<file path="config.mk">
export PLATFORM = ihp-sg13g2
export DESIGN_NAME = microcode_sequencer_flat
export DESIGN_NICKNAME = d
export VERILOG_FILES = /design/src/rtl/ucode_pkg.sv /design/src/rtl/microcode_sequencer_if.sv /design/src/rtl/micro_step_counter.sv /design/src/rtl/microcode_sequencer.sv /design/src/flat_wrapper.sv
export SDC_FILE = /design/constraint.sdc
export NUM_CORES = 1
export LEC_CHECK = 0
export BUFFER_PORTS_ARGS = -buffer_cell sg13g2_buf_2
export CORE_MARGIN = 35
export CORE_UTILIZATION = 31
export DETAILED_ROUTE_END_ITERATION = 10
export HOLD_SLACK_MARGIN = 0.03
export PLACE_DENSITY = 0.61
export SKIP_CTS_REPAIR_TIMING = 1
export SLEW_MARGIN = 20
export SYNTH_ARGS = -nofsm -noshare
export SYNTH_HDL_FRONTEND = slang
export SYNTH_SLANG_ARGS = --single-unit
</file>
<file path="constraint.sdc">
create_clock -name clk -period 2 [get_ports clk]
set_input_delay 0.2 -clock clk [delete_from_list [all_inputs] [get_ports clk]]
set_output_delay 0.2 -clock clk [all_outputs]
set_load 0.01 [all_outputs]
</file>
<file path="src/rtl/ucode_pkg.sv">
// ucode_pkg
// Shared definitions for the microcode sequencer and the microcode ROM image:
// sequencer state encoding, FETCH/EXEC step boundaries, the end-of-instruction
// marker word and the opcode numbering used to lay out ROM pages.
package ucode_pkg;

    typedef enum logic [1:0] {
        ST_IDLE  = 2'd0,
        ST_FETCH = 2'd1,
        ST_EXEC  = 2'd2
    } seq_state_t;

    // Steps 0..FETCH_LAST_STEP are the common fetch sequence; opcode-specific
    // microcode starts at EXEC_FIRST_STEP.
    localparam int FETCH_LAST_STEP = 3;
    localparam int EXEC_FIRST_STEP = 4;

    // An all-zero control word in EXEC terminates the instruction.
    localparam logic [31:0] END_WORD = 32'h0000_0000;

    localparam logic [7:0] OP_LDA = 8'd0;
    localparam logic [7:0] OP_LDB = 8'd1;
    localparam logic [7:0] OP_ADD = 8'd2;

    // ROM address layout: opcode selects a page, step selects the word.
    function automatic logic [15:0] ucode_addr(input logic [7:0] opcode,
                                               input logic [7:0] step);
        return {opcode, step};
    endfunction

endpackage

</file>
<file path="src/rtl/microcode_sequencer_if.sv">
// microcode_sequencer_if
// Microcode ROM bus between the sequencer and a combinational ROM.
//   instr_mem_addr_out : ROM address {opcode, step} driven by the sequencer
//   ctrl_word_in       : ROM data for that address, returned in the same cycle
// Modports: master = sequencer side, slave = ROM side.
interface microcode_sequencer_if #(
    parameter int STEP_W = 8
);
    logic [7+STEP_W:0] instr_mem_addr_out;
    logic [31:0]       ctrl_word_in;

    modport master (
        output instr_mem_addr_out,
        input  ctrl_word_in
    );

    modport slave (
        input  instr_mem_addr_out,
        output ctrl_word_in
    );
endinterface

</file>
<file path="src/rtl/micro_step_counter.sv">
// micro_step_counter
// Micro-step counter with synchronous clear and count enable.
//   clk, rst   : clock and synchronous active-high reset
//   clear_in   : forces the step to 0 (takes priority over enable)
//   enable_in  : advances the step by one
//   step_out   : current step
//   at_max_out : step equals MAX_STEP (last legal step)
module micro_step_counter #(
    parameter int STEP_W   = 8,
    parameter int MAX_STEP = 255
) (
    input  logic              clk,
    input  logic              rst,
    input  logic              clear_in,
    input  logic              enable_in,
    output logic [STEP_W-1:0] step_out,
    output logic              at_max_out
);

    logic [STEP_W-1:0] step_reg;

    always_ff @(posedge clk) begin
        if (rst) begin
            step_reg <= '0;
        end else if (clear_in) begin
            step_reg <= '0;
        end else if (enable_in) begin
            step_reg <= step_reg + 1'b1;
        end
    end

    assign step_out   = step_reg;
    assign at_max_out = (step_reg == STEP_W'(MAX_STEP));

endmodule

</file>
<file path="src/rtl/microcode_sequencer.sv">
// microcode_sequencer
// Walks a microcode ROM: a shared fetch sequence (steps 0-3), then the
// opcode-specific page (steps 4+) until an all-zero end word.
//   clk, rst             : clock, synchronous active-high reset
//   run_in               : enables sequencing; sampled to leave IDLE and at
//                          instruction end
//   stall_in             : freezes step/state/opcode and zeroes the control word
//   ir_opcode_in         : opcode captured on the edge that ends step 3
//   rom                  : ROM bus (address out, combinational data in)
//   ctrl_word_out        : gated control word to the datapath
//   step_out             : current micro-step
//   instr_done_out       : pulse on a normal instruction end (step > 4)
//   illegal_op_out       : pulse when the end word appears at step 4
//   step_overflow_out    : sticky, set when the step runs past MAX_STEP
module microcode_sequencer
    import ucode_pkg::*;
#(
    parameter int STEP_W   = 8,
    parameter int MAX_STEP = 255
) (
    input  logic                        clk,
    input  logic                        rst,
    input  logic                        run_in,
    input  logic                        stall_in,
    input  logic [7:0]                  ir_opcode_in,
    microcode_sequencer_if.master       rom,
    output logic [31:0]                 ctrl_word_out,
    output logic [STEP_W-1:0]           step_out,
    output logic                        instr_done_out,
    output logic                        illegal_op_out,
    output logic                        step_overflow_out
);

    seq_state_t        state_reg;
    logic [7:0]        opcode_reg;
    logic              overflow_reg;

    logic [STEP_W-1:0] step;
    logic              at_max;

    logic running;
    logic advance;
    logic word_is_end;
    logic end_hit;
    logic overflow_hit;
    logic fetch_done;
    logic start;
    logic cnt_clear;

    assign running      = (state_reg != ST_IDLE);
    assign advance      = running && !stall_in;
    assign word_is_end  = (rom.ctrl_word_in == END_WORD);

    // Stall masks every detector, so no pulse can fire on a frozen cycle.
    assign end_hit      = advance && (state_reg == ST_EXEC) && word_is_end;
    assign overflow_hit = advance && (state_reg == ST_EXEC) && !word_is_end && at_max;
    assign fetch_done   = advance && (state_reg == ST_FETCH) &&
                          (step == STEP_W'(FETCH_LAST_STEP));
    assign start        = (state_reg == ST_IDLE) && run_in && !stall_in;

    // Holding the counter cleared in IDLE guarantees FETCH begins at step 0.
    assign cnt_clear    = (state_reg == ST_IDLE) || end_hit || overflow_hit;

    micro_step_counter #(
        .STEP_W   (STEP_W),
        .MAX_STEP (MAX_STEP)
    ) u_step_counter (
        .clk        (clk),
        .rst        (rst),
        .clear_in   (cnt_clear),
        .enable_in  (advance),
        .step_out   (step),
        .at_max_out (at_max)
    );

    always_ff @(posedge clk) begin
        if (rst) begin
            state_reg    <= ST_IDLE;
            opcode_reg   <= 8'h00;
            overflow_reg <= 1'b0;
        end else begin
            case (state_reg)
                ST_IDLE: begin
                    if (start) begin
                        state_reg <= ST_FETCH;
                    end
                end
                ST_FETCH: begin
                    // The opcode is only captured here, keeping the ROM page
                    // stable for the whole EXEC phase.
                    if (fetch_done) begin
                        opcode_reg <= ir_opcode_in;
                        state_reg  <= ST_EXEC;
                    end
                end
                ST_EXEC: begin
                    if (end_hit) begin
                        state_reg <= run_in ? ST_FETCH : ST_IDLE;
                    end else if (overflow_hit) begin
                        state_reg    <= ST_FETCH;
                        overflow_reg <= 1'b1;
                    end
                end
                default: begin
                    state_reg <= ST_IDLE;
                end
            endcase
        end
    end

    assign rom.instr_mem_addr_out = {opcode_reg, step};

    genvar gi;
    generate
        for (gi = 0; gi < 32; gi++) begin : g_ctrl_gate
            assign ctrl_word_out[gi] = advance & rom.ctrl_word_in[gi];
        end
    endgenerate

    assign step_out          = step;
    assign instr_done_out    = end_hit && (step > STEP_W'(EXEC_FIRST_STEP));
    assign illegal_op_out    = end_hit && (step == STEP_W'(EXEC_FIRST_STEP));
    assign step_overflow_out = overflow_reg;

endmodule

</file>
<file path="src/flat_wrapper.sv">
// flat-port wrapper written by rule: the top's interface ports become plain ports
module microcode_sequencer_flat import ucode_pkg::*;
#(
    parameter int STEP_W   = 8,
    parameter int MAX_STEP = 255
)
  (clk, rst, run_in, stall_in, ir_opcode_in, ctrl_word_out, step_out, instr_done_out, illegal_op_out, step_overflow_out, rom_instr_mem_addr_out, rom_ctrl_word_in);
  microcode_sequencer_if #(.STEP_W(STEP_W)) rom_i ();
  input  logic clk;
  input  logic rst;
  input  logic run_in;
  input  logic stall_in;
  input  logic [7:0] ir_opcode_in;
  output logic [31:0] ctrl_word_out;
  output logic [STEP_W-1:0] step_out;
  output logic instr_done_out;
  output logic illegal_op_out;
  output logic step_overflow_out;
  output wire logic [$bits(rom_i.instr_mem_addr_out)-1:0] rom_instr_mem_addr_out;
  input wire logic [$bits(rom_i.ctrl_word_in)-1:0] rom_ctrl_word_in;
  assign rom_instr_mem_addr_out = rom_i.instr_mem_addr_out;
  assign rom_i.ctrl_word_in = rom_ctrl_word_in;
  microcode_sequencer #(.STEP_W(STEP_W), .MAX_STEP(MAX_STEP)) u_core (.clk(clk), .rst(rst), .run_in(run_in), .stall_in(stall_in), .ir_opcode_in(ir_opcode_in), .rom(rom_i), .ctrl_word_out(ctrl_word_out), .step_out(step_out), .instr_done_out(instr_done_out), .illegal_op_out(illegal_op_out), .step_overflow_out(step_overflow_out));
endmodule
</file>
After elaboration in Yosys (flattened, before gate mapping)
Index checks and enable logic that the tools add are counted.
Widths: inputs -> output; s select.
- input port bits: 44
- flip-flop bits (word level): 19
- word-level logic and storage cells: 75
- output and inout bits: 59
- bitwise operators: 33
- eq/ne operators: 8
- add/subtract/negate cells: 1
- multiplexer cells: 6
- reductions and logical operators: 22
- $lt $le $gt $ge: 1
- operator list (kind ; number):
    $and 1x1->1 ; 32
    $logic_not 32->1 ; 1
    $logic_and 1x1->1 ; 11
    $add 8x1->8 const B ; 1
    $eq 8x2->1 const B ; 1
    $eq 8x3->1 const B ; 1
    $eq 8x8->1 const B ; 1
    $gt 8x3->1 const B ; 1
    $mux 2 ; 4
    $pmux 2 s3 ; 1
    $reduce_and 3->1 ; 2
    $ne 2x1->1 const B ; 2
    $ne 3x1->1 const B ; 1
    $eq 2x1->1 const B ; 1
    $eq 2x2->1 const B ; 1
    $logic_not 1->1 ; 2
    $logic_not 2->1 ; 1
    $logic_or 1x1->1 ; 2
    $reduce_and 2->1 ; 1
    $reduce_bool 2->1 ; 1
    $reduce_or 2->1 ; 1
    $mux 1 ; 1
    $not 1->1 ; 1

Depth between registers and ports, before layout
Gate-level depths: netlist of the first run.
- word-level depth: 8
- depth in mapped cells: 6

Cells and area by module
A second synthesis of the first run with hierarchy kept.
- cells, all modules: 158
- area, all modules: 2300.7 µm²
- modules (own cells, without submodules) (module ; cells each ; area an instance (µm²) ; seq. area each (µm²) ; times used):
    microcode_sequencer ; 115 ; 1560.4 ; 538.9 ; 1
    micro_step_counter ; 43 ; 740.3 ; 391.9 ; 1

Worst setup path before layout of the first run
Ideal clock, no wire load.
- path kind: in2out
- start: input port rom_ctrl_word_in[25]
- end: output port illegal_op_out
- slack: 0.853 ns
- data required time: 1.800 ns
- path buffers: 0
- stages: 5
- arrival: 0.947 ns
- cell sequence: nor4_2 nand2_1 nor4_2 nor2b_2 and4_1
- word-level cells in the longest chain between the ends: 3
- ends and longest elaborated chain (item ; line ; text):
    from (decl) ; flat_wrapper.sv:20 ; input wire logic [$bits(rom_i.ctrl_word_in)-1:0] rom_ctrl_word_in;
    $logic_not 32->1 ; microcode_sequencer.sv:52 ; assign word_is_end = (rom.ctrl_word_in == END_WORD);
    $logic_and 1x1->1 ; microcode_sequencer.sv:55 ; assign end_hit = advance && (state_reg == ST_EXEC) && word_is_end;
    $logic_and 1x1->1 ; microcode_sequencer.sv:122 ; assign illegal_op_out = end_hit && (step == STEP_W'(EXEC_FIRST_STEP));
    to (decl) ; flat_wrapper.sv:17 ; output logic illegal_op_out;
No other way between the ends.

Worst setup path in the final report of the first run
- start: register u_core.state_reg[0]
- end: output port ctrl_word_out[26]
- word-level cells in the longest chain between the ends: 3
- ends and longest elaborated chain (item ; line ; text):
    from (decl) ; microcode_sequencer.sv:34 ; seq_state_t state_reg;
    from (signal assigned) ; microcode_sequencer.sv:98 ; state_reg <= run_in ? ST_FETCH : ST_IDLE;
    $reduce_bool 2->1 ; microcode_sequencer.sv:50 ; assign running = (state_reg != ST_IDLE);
    $logic_and 1x1->1 ; microcode_sequencer.sv:51 ; assign advance = running && !stall_in;
    $and 1x1->1 ; microcode_sequencer.sv:116 ; assign ctrl_word_out[gi] = advance & rom.ctrl_word_in[gi];
    to (decl) ; flat_wrapper.sv:14 ; output logic [31:0] ctrl_word_out;
No other way between the ends.

==> qor_table.md, run 1 <==
| Group | Parameter | Value |
|:---|:---|:---|
| route | Wire length the detailed router placed on Metal2 | 5.309 mm |
| place | HPWL after detailed placement | 7.609 mm |
| yosys | Cells after Synth | 168 |
| floorplanning | Horizontal die dimension | 157.9 µm |
| cts | CTS tree | done |
| floorplanning | Number of top-level design ports | 103 |
| route | Metal3 wire len | 3.098 mm |
| cts | CTS root buf | buf_4 |
| job | Max Cap Violations | 0 |
| layout | Proportion of layout cells with a drive suffix above 1 | 42.01% |
| cts | Maximum buffer depth of the clock tree | 2 |
| sta | Worst slew pin tran | 358.3 ps |
| critical path | Register-to-register path setup slack | 660 ps |
| global route | Vias in the first global route | 1494 |
| global route | Gr ovfl total | 0 |
| global route | Largest net degree at the start of global routing | 9 |
| route | Drt wl/cell | 29.93 µm |
| route | Count of TritonRoute iterations in the first routing pass | 4 |
| yosys | Number of distinct library cells after synthesis | 28 |
| critical path | Delay-heaviest family, CP | buffers and inverters |
| critical path | Endpoint type of the worst setup path | output pin |
| floorplanning | N_taps | 0 |
| sta | Final-report setup violation count | 0 |
| cts | Clock latency on the worst-skew pair | 190 ps |
| layout | Area growth from synthesis to layout | 45.45% |
| global route | Tot GR Track Use | 4.629% |
| place | Setup Slack @ Placement | 597.6 ps |
| global route | Metal3 track utilization from global routing | 6.322% |
| sta | Worst Slack Setup Final | 466.4 ps |
| sta | Final period util | 76.68% |
| route | Average vias per placed instance | 5.021 |
| cts | Number of buffers inserted during clock tree synthesis | 5 |
| sta | Clock period minus worst slack | 1534 ps |
| sta | Headroom to the max-slew limit | 85.71% |
| route | Number of vias after detailed routing | 1446 |
| yosys | Area of the mapped netlist | 2395 µm² |
| sta | Hold Worst Slack | 188.0 ps |
| yosys | Syn_area_per_cell | 14.26 µm² |
| cts | H-tree depth | 2 |
| yosys | Total of warnings raised by yosys | 1 |
| pwr | Standby leakage power | 0.2494 µW |
| critical path | Cells along the critical path | nor2_1, nor2_1, buf_1, buf_1, and2_1, buf_2 |
| sta | Max-fanout violation count | 0 |
| floorplanning | Chip Height | 157.9 µm |
| layout | Final #Nets | 333 |
| place | Input/output buffers | 102 |
| yosys | Post-synthesis sequential element count | 19 |
| floorplanning | Effective utilization at floorplan | 32.79% |
| cts | Clock transition at the register clock pins on the worst setup and hold paths after CTS | 40 ps |
| layout | Antenna diode count | 0 |
| route | Count of antenna-violating nets left after detailed routing | 0 |
| route | DRT iter0 DRCs | 58 |
| layout | Filler instances | 482 |
| worst hold path | Worst hold path class | input port to register |
| global route | GR Layer Usage Metal4 | 0% |
| critical path | Peak per-stage delay on the critical path | 260 ps |
| floorplanning | Area of the placeable core | 7305 µm² |
| critical path | Classification of the worst setup path | register to output pin |
| sta | Post-Route Setup TNS | 0 ps |
| critical path | Critical path launch point type | register |
| floorplanning | Standard-cell row count | 22 |
| critical path | Data required, critical path | 1800 ps |
| layout | Most frequent cells in the layout | buf_2 (102), and2_1 (41), nand2_1 (25) |
| pwr | Maximum vdd ir drop | 1854 µV |
| route | Total Routed Length | 8.619 mm |
| global route | Global-route wire length before repair | 11.88 mm |
| floorplanning | Die area | 24930 µm² |
| critical path | Arrival time of the worst setup path | 1330 ps |
| yosys | Sequential cell area fraction in the yosys report | 38.86% |
| sta | Endpoints failing hold | 0 |
| route | Metal4 wire length | 212 µm |
| sta | Maximum clock frequency | 0.6521 GHz |
| place | Routability congestion estimate | 0.5248 |
| route | Drc violations | 0 |
| critical path | Critical-path maximum fanout | 8 |
| pwr | Cell Pwr Density | 225.1 nW/µm² |
| global route | Metal2 track utilization from global routing | 12.91% |
| critical path | Number of buffers and inverters on the critical path | 3 |
| outcome | Outcome | completed |
| layout | Most common cell after layout, fill and taps aside | buf_2 |
| sta | Final slew viol count | 0 |
| cts | Sink count of the clock tree | 19 |
| sta | Setup repair after global routing missed its margin | false |
| pwr | Overall power | 784.3 µW |
| global route | Antenna violations before repair | 0 |
| critical path | Cell with the largest stage delay on the worst path | dfrbpq_1 |
| sta | Largest clock skew in the final design | 4.226 ps |
| global route | Busiest metal layer after global routing | Metal2 |
[kinds of logic after synthesis]
| kind of cell | count (synthesis) | synth area share, % |
|---|---|---|
| XOR/XNOR | 7 | 4.242 |
| flip-flops | 19 | 38.86 |
| buffers and inverters | 19 | 5.455 |
| other | 1 | 0.3030 |
| AO/OA/AOI/OAI | 16 | 6.362 |
| AND/OR/NAND/NOR | 106 | 44.77 |
[path summary, 6_finish.rpt]
kind,from,endpoint,cells past startpoint
worst min register to register,u_core.step_overflow_out$_SDFFE_PP0P_,u_core.step_overflow_out$_SDFFE_PP0P_,2
worst max register to register,u_core.u_step_counter.step_out[0]$_SDFFE_PP0P_,u_core.state_reg[1]$_SDFFE_PP0P_,6
worst min-delay path,rst,u_core.step_overflow_out$_SDFFE_PP0P_,2
worst max-delay path,u_core.state_reg[0]$_SDFFE_PP0P_,ctrl_word_out[26],6
[cell type report]
class / count / area [µm²] / share of cell area, %
clock inverters: 1 / 5.443 / 0.1562
inverters: 5 / 27.22 / 0.7812
clock buffers: 5 / 72.58 / 2.083
multi-input cells: 129 / 1326 / 38.07
flip-flops and latches: 19 / 930.8 / 26.72
tie cells: 19 / 137.9 / 3.958
repair buffers: 110 / 983.4 / 28.23
[layer usage]
layer / share of wire (%) / vias up
Metal5: 0 / -
Metal4: 2.5 / 0
Metal3: 36 / 18
Metal2: 62 / 639
Metal1: - / 789
[power breakdown]
part / internal (µW) / switching [µW]
clock network: 93.4 / 87.4
registers: 515 / 1.96
logic: 42.4 / 44.1
[synth_stat cells]
master	count	area share [%]
a21oi_1	11	4.2
a221oi_1	1	0.61
a22oi_1	1	0.45
and2_1	41	16
and3_1	1	0.53
and4_1	3	1.8
buf_1	13	3.9
buf_2	1	0.38
dfrbpq_1	19	39
inv_1	5	1.1
nand2_1	25	7.6
nand2_2	2	0.91
nand2b_1	2	0.76
nand3_1	2	0.76
nand3b_1	1	0.53
nand4_1	3	1.4
nor2_1	7	2.1
nor2b_1	1	0.38
nor2b_2	2	1.1
nor3_1	3	1.1
nor3_2	1	0.68
nor4_1	2	0.91
nor4_2	9	8.2
o21ai_1	3	1.1
or3_1	1	0.53
tiehi	1	0.30
xnor2_1	5	3.0
xor2_1	2	1.2
[stage by stage]
| stage | util [%] | cells | cell area, µm² |
|---|---|---|---|
| 3_3_place_gp | 46.62 | 282 | 3406 |
| 2_1_floorplan | - | 186 | 2526 |
| 4_1_cts | 47.69 | 288 | 3484 |
| 6_report | 47.69 | 288 | 3484 |
| 5_1_grt | 47.69 | 288 | 3484 |
| 3_5_place_dp | 46.62 | 282 | 3406 |
Note: power is estimated with default switching activity, not from simulation.
==> run 2: changes to the inputs <==
--- a/config.mk
+++ b/config.mk
@@ -10,7 +10,7 @@
 export CORE_UTILIZATION = 31
 export DETAILED_ROUTE_END_ITERATION = 10
 export HOLD_SLACK_MARGIN = 0.03
-export PLACE_DENSITY = 0.61
+export PLACE_DENSITY = 0.63
 export SKIP_CTS_REPAIR_TIMING = 1
 export SLEW_MARGIN = 20
 export SYNTH_ARGS = -nofsm -noshare
==> constraint.sdc (replaced) <==
create_clock -name clk -period 1.4 [get_ports clk]
set_input_delay 0.14 -clock clk [delete_from_list [all_inputs] [get_ports clk]]
set_output_delay 0.14 -clock clk [all_outputs]
set_load 0.01 [all_outputs]
==> qor_table.md, run 2 (synthesis gave the netlist of run 1 again) <==
| Group | Parameter | Value | Change |
|:---|:---|:---|:---|
| layout | Filler instances | 474 | was 482 |
| critical path | Most Frequent Cell on Critical Path | buf_2 |  |
| outcome | Outcome | completed | unchanged |
| cts | H-tree depth | 2 | unchanged |
| layout | Most frequent cells in the layout | buf_2 (106), and2_1 (41), nand2_1 (25) | was buf_2 (102), and2_1 (41), nand2_1 (25) |
| place | Routability congestion estimate | 0.5272 | was 0.5248 |
| sta | Max-fanout violation count | 0 | unchanged |
| route | Metal3 wire len | 2.905 mm | was 3.098 mm |
| sta | Final slew viol count | 0 | unchanged |
| pwr | Part of the total power dissipated in sequential elements | 66.3% | was 65.9% |
| worst hold path | Worst hold path class | input port to register | unchanged |
| route | Number of vias after detailed routing | 1418 | was 1446 |
| cts | CTS tree | done | unchanged |
| critical path | Cell with the largest stage delay on the worst path | dfrbpq_1 | unchanged |
| critical path | Number of gates on the worst path with buffers counted | 6 | unchanged |
| layout | Final #Nets | 340 | was 333 |
| worst hold path | Startpoint of the lowest-slack hold path | rst | unchanged |
| place | Setup Slack @ Placement | 207.1 ps | was 597.6 ps |
| sta | Worst Slack Setup Final | 128.4 ps | was 466.4 ps |
| pwr | Switching part of the total power | 16.24% | was 17.01% |
| worst hold path | Hold Path End | u_core.step_overflow_out$_SDFFE_PP0P_ | unchanged |
| sta | Worst slew pin tran | 231.8 ps | was 358.3 ps |
| critical path | Data required, critical path | 1260 ps | was 1800 ps |
| critical path | Critical path launch point type | register | unchanged |
| critical path | Register-to-register path setup slack | 210 ps | was 660 ps |
| cts | CTS root buf | buf_4 | unchanged |
| worst hold path | Number of cells traversed by the worst hold path | 2 | unchanged |
| pwr | Overall power | 1114 µW | was 784.3 µW |
| sta | Post-Route Setup TNS | 0 ps | unchanged |
| critical path | Arrival time of the worst setup path | 1130 ps | was 1330 ps |
| sta | Largest clock skew in the final design | 0.5691 ps | was 4.226 ps |
| route | Metal4 wire length | 34 µm | was 212 µm |
| critical path | Critical-path maximum fanout | 8 | unchanged |
| layout | Most common cell after layout, fill and taps aside | buf_2 | unchanged |
| route | Total Routed Length | 8.557 mm | was 8.619 mm |
| route | Count of TritonRoute iterations in the first routing pass | 4 | unchanged |
| global route | Antenna violations before repair | 0 | unchanged |
| sta | Maximum clock frequency | 0.7864 GHz |  |
| floorplanning | N_taps | 0 | unchanged |
| sta | Endpoints failing hold | 0 | unchanged |
| critical path | Peak per-stage delay on the critical path | 260 ps | about the same |
| sta | Final-report setup violation count | 0 | unchanged |
| pwr | Standby leakage power | 0.2477 µW | was 0.2494 µW |
| critical path | Reg-to-reg endpoint | u_core.opcode_reg[3]$_SDFFE_PP0P_ | was u_core.state_reg[1]$_SDFFE_PP0P_ |
| critical path | Reg-to-Reg Start | u_core.u_step_counter.step_out[3]$_SDFFE_PP0P_ | was u_core.u_step_counter.step_out[0]$_SDFFE_PP0P_ |
| floorplanning | Standard-cell row count | 22 | unchanged |
| route | Drc violations | 0 | unchanged |
| global route | Tot GR Track Use | 4.552% | was 4.629% |
| sta | Clock period minus worst slack | 1272 ps |  |
| critical path | Worst Reg-to-Reg Cells | 6 | unchanged |
| cts | Sink count of the clock tree | 19 | unchanged |
| global route | Gr ovfl total | 0 | unchanged |
| critical path | Delay-heaviest family, CP | buffers and inverters | unchanged |
| pwr | Int Pwr | 932.6 µW | was 650.7 µW |
| cts | Clock transition at the register clock pins on the worst setup and hold paths after CTS | 40 ps | about the same |
| route | Uppermost signal routing layer after detailed routing | Metal4 | unchanged |
| job | Max Cap Violations | 0 | unchanged |
| floorplanning | Die area | 24930 µm² | unchanged |
| global route | Global-route wire length before repair | 11.74 mm | was 11.88 mm |
| pwr | Cell Pwr Density | 314.4 nW/µm² | was 225.1 nW/µm² |
| global route | Largest net degree at the start of global routing | 9 | unchanged |
| route | DRT iter0 DRCs | 90 | was 58 |
| place | HPWL after detailed placement | 7.672 mm | was 7.609 mm |
| cts | Clock latency on the worst-skew pair | 180 ps | was 190 ps |
| critical path | Number of buffers and inverters on the critical path | 3 | unchanged |
| layout | Proportion of layout cells with a drive suffix above 1 | 42.37% | was 42.01% |
| floorplanning | Horizontal die dimension | 157.9 µm | unchanged |
| sta | Setup repair after global routing missed its margin | false | unchanged |
| floorplanning | Area of the placeable core | 7305 µm² | unchanged |
| layout | Antenna diode count | 0 | unchanged |
| layout | Area growth from synthesis to layout | 47.88% | was 45.45% |
| critical path | Cells along the critical path | nor2_1, nor2_1, buf_2, buf_2, and2_1, buf_2 | was nor2_1, nor2_1, buf_1, buf_1, and2_1, buf_2 |
| pwr | Logic gate share of total power | 11.5% | was 11.0% |
| critical path | Endpoint type of the worst setup path | output pin | unchanged |
| pwr | Maximum vdd ir drop | 4415 µV | was 1854 µV |
| route | Wire length the detailed router placed on Metal2 | 5.617 mm | was 5.309 mm |
| route | Average vias per placed instance | 4.807 | was 5.021 |
| place | Input/output buffers | 102 | unchanged |
| pwr | Relative contribution of the clock network to total power | 22.2% | was 23.1% |
| floorplanning | Number of top-level design ports | 103 | unchanged |
| layout | Post-route core utilization | 48.48% | was 47.69% |
| global route | Vias in the first global route | 1491 | was 1494 |
| sta | Headroom to the max-slew limit | 90.76% | was 85.71% |
| route | Count of antenna-violating nets left after detailed routing | 0 | unchanged |
| critical path | Classification of the worst setup path | register to output pin | unchanged |
| pwr | Net switching power figure | 180.9 µW | was 133.4 µW |
| route | Drt wl/cell | 29.01 µm | was 29.93 µm |
| cts | Number of buffers inserted during clock tree synthesis | 5 | unchanged |
| floorplanning | Effective utilization at floorplan | 32.79% | unchanged |
| sta | Final period util | 90.83% |  |
| cts | Maximum buffer depth of the clock tree | 2 | unchanged |
| floorplanning | Chip Height | 157.9 µm | unchanged |
-- run 2: routing by layer --
metal,vias to the layer above,global-route usage (%)
Metal5,-,0
Metal4,0,0
Metal3,15,6.051
Metal2,599,12.91
Metal1,804,-
-- run 2: power groups by stage --
stage | clock network, µW | logic (µW) | registers (µW)
after global placement | 0 | 127 | 747
after detailed placement | 0 | 128 | 747
after global routing | 282 | 140 | 737
final | 247 | 128 | 738
after CTS | 260 | 129 | 738
after floorplan | 0 | 43.7 | 747
-- run 2: worst max path at each step --
| stage | slack (ps) | start | to |
|---|---|---|---|
| after global placement | 200 | rom_ctrl_word_in[16] | illegal_op_out |
| after floorplan | 320 | u_core.u_step_counter.step_out[3]$_SDFFE_PP0P_ | u_core.state_reg[1]$_SDFFE_PP0P_ |
| after detailed placement | 210 | rom_ctrl_word_in[16] | illegal_op_out |
| after global routing | 20 | u_core.state_reg[0]$_SDFFE_PP0P_ | ctrl_word_out[22] |
| final | 130 | u_core.state_reg[0]$_SDFFE_PP0P_ | ctrl_word_out[1] |
| after CTS | 80 | u_core.state_reg[0]$_SDFFE_PP0P_ | ctrl_word_out[1] |
-- run 2: stage by stage --
step	std cells	hold slack (ps)	instance area, µm²
final	295	113.7	3542
after detailed placement	289	282.7	3460
after global routing	295	117.2	3542
after global placement	289	278.7	3460
after CTS	295	109.9	3538
after floorplan	186	250.4	2526
-- run 2: worst register-to-register path, stage by stage (launching register included) --
cell and delay [ps]:
dfrbpq_1 240, nor4_2 150, nor2b_2 190, and4_1 200
buf_2 130, nand2_1 80, a21oi_1 80
-- run 2: area by class of cell --
class	count	area (µm²)	share of cell area, %
clock buffer	5	72.58	2.049
clock inverter	1	5.443	0.1537
inverter	5	27.22	0.7684
multi-input combinational	129	1326	37.45
sequential	19	930.8	26.28
tie	19	137.9	3.893
timing repair buffer	117	1041	29.41
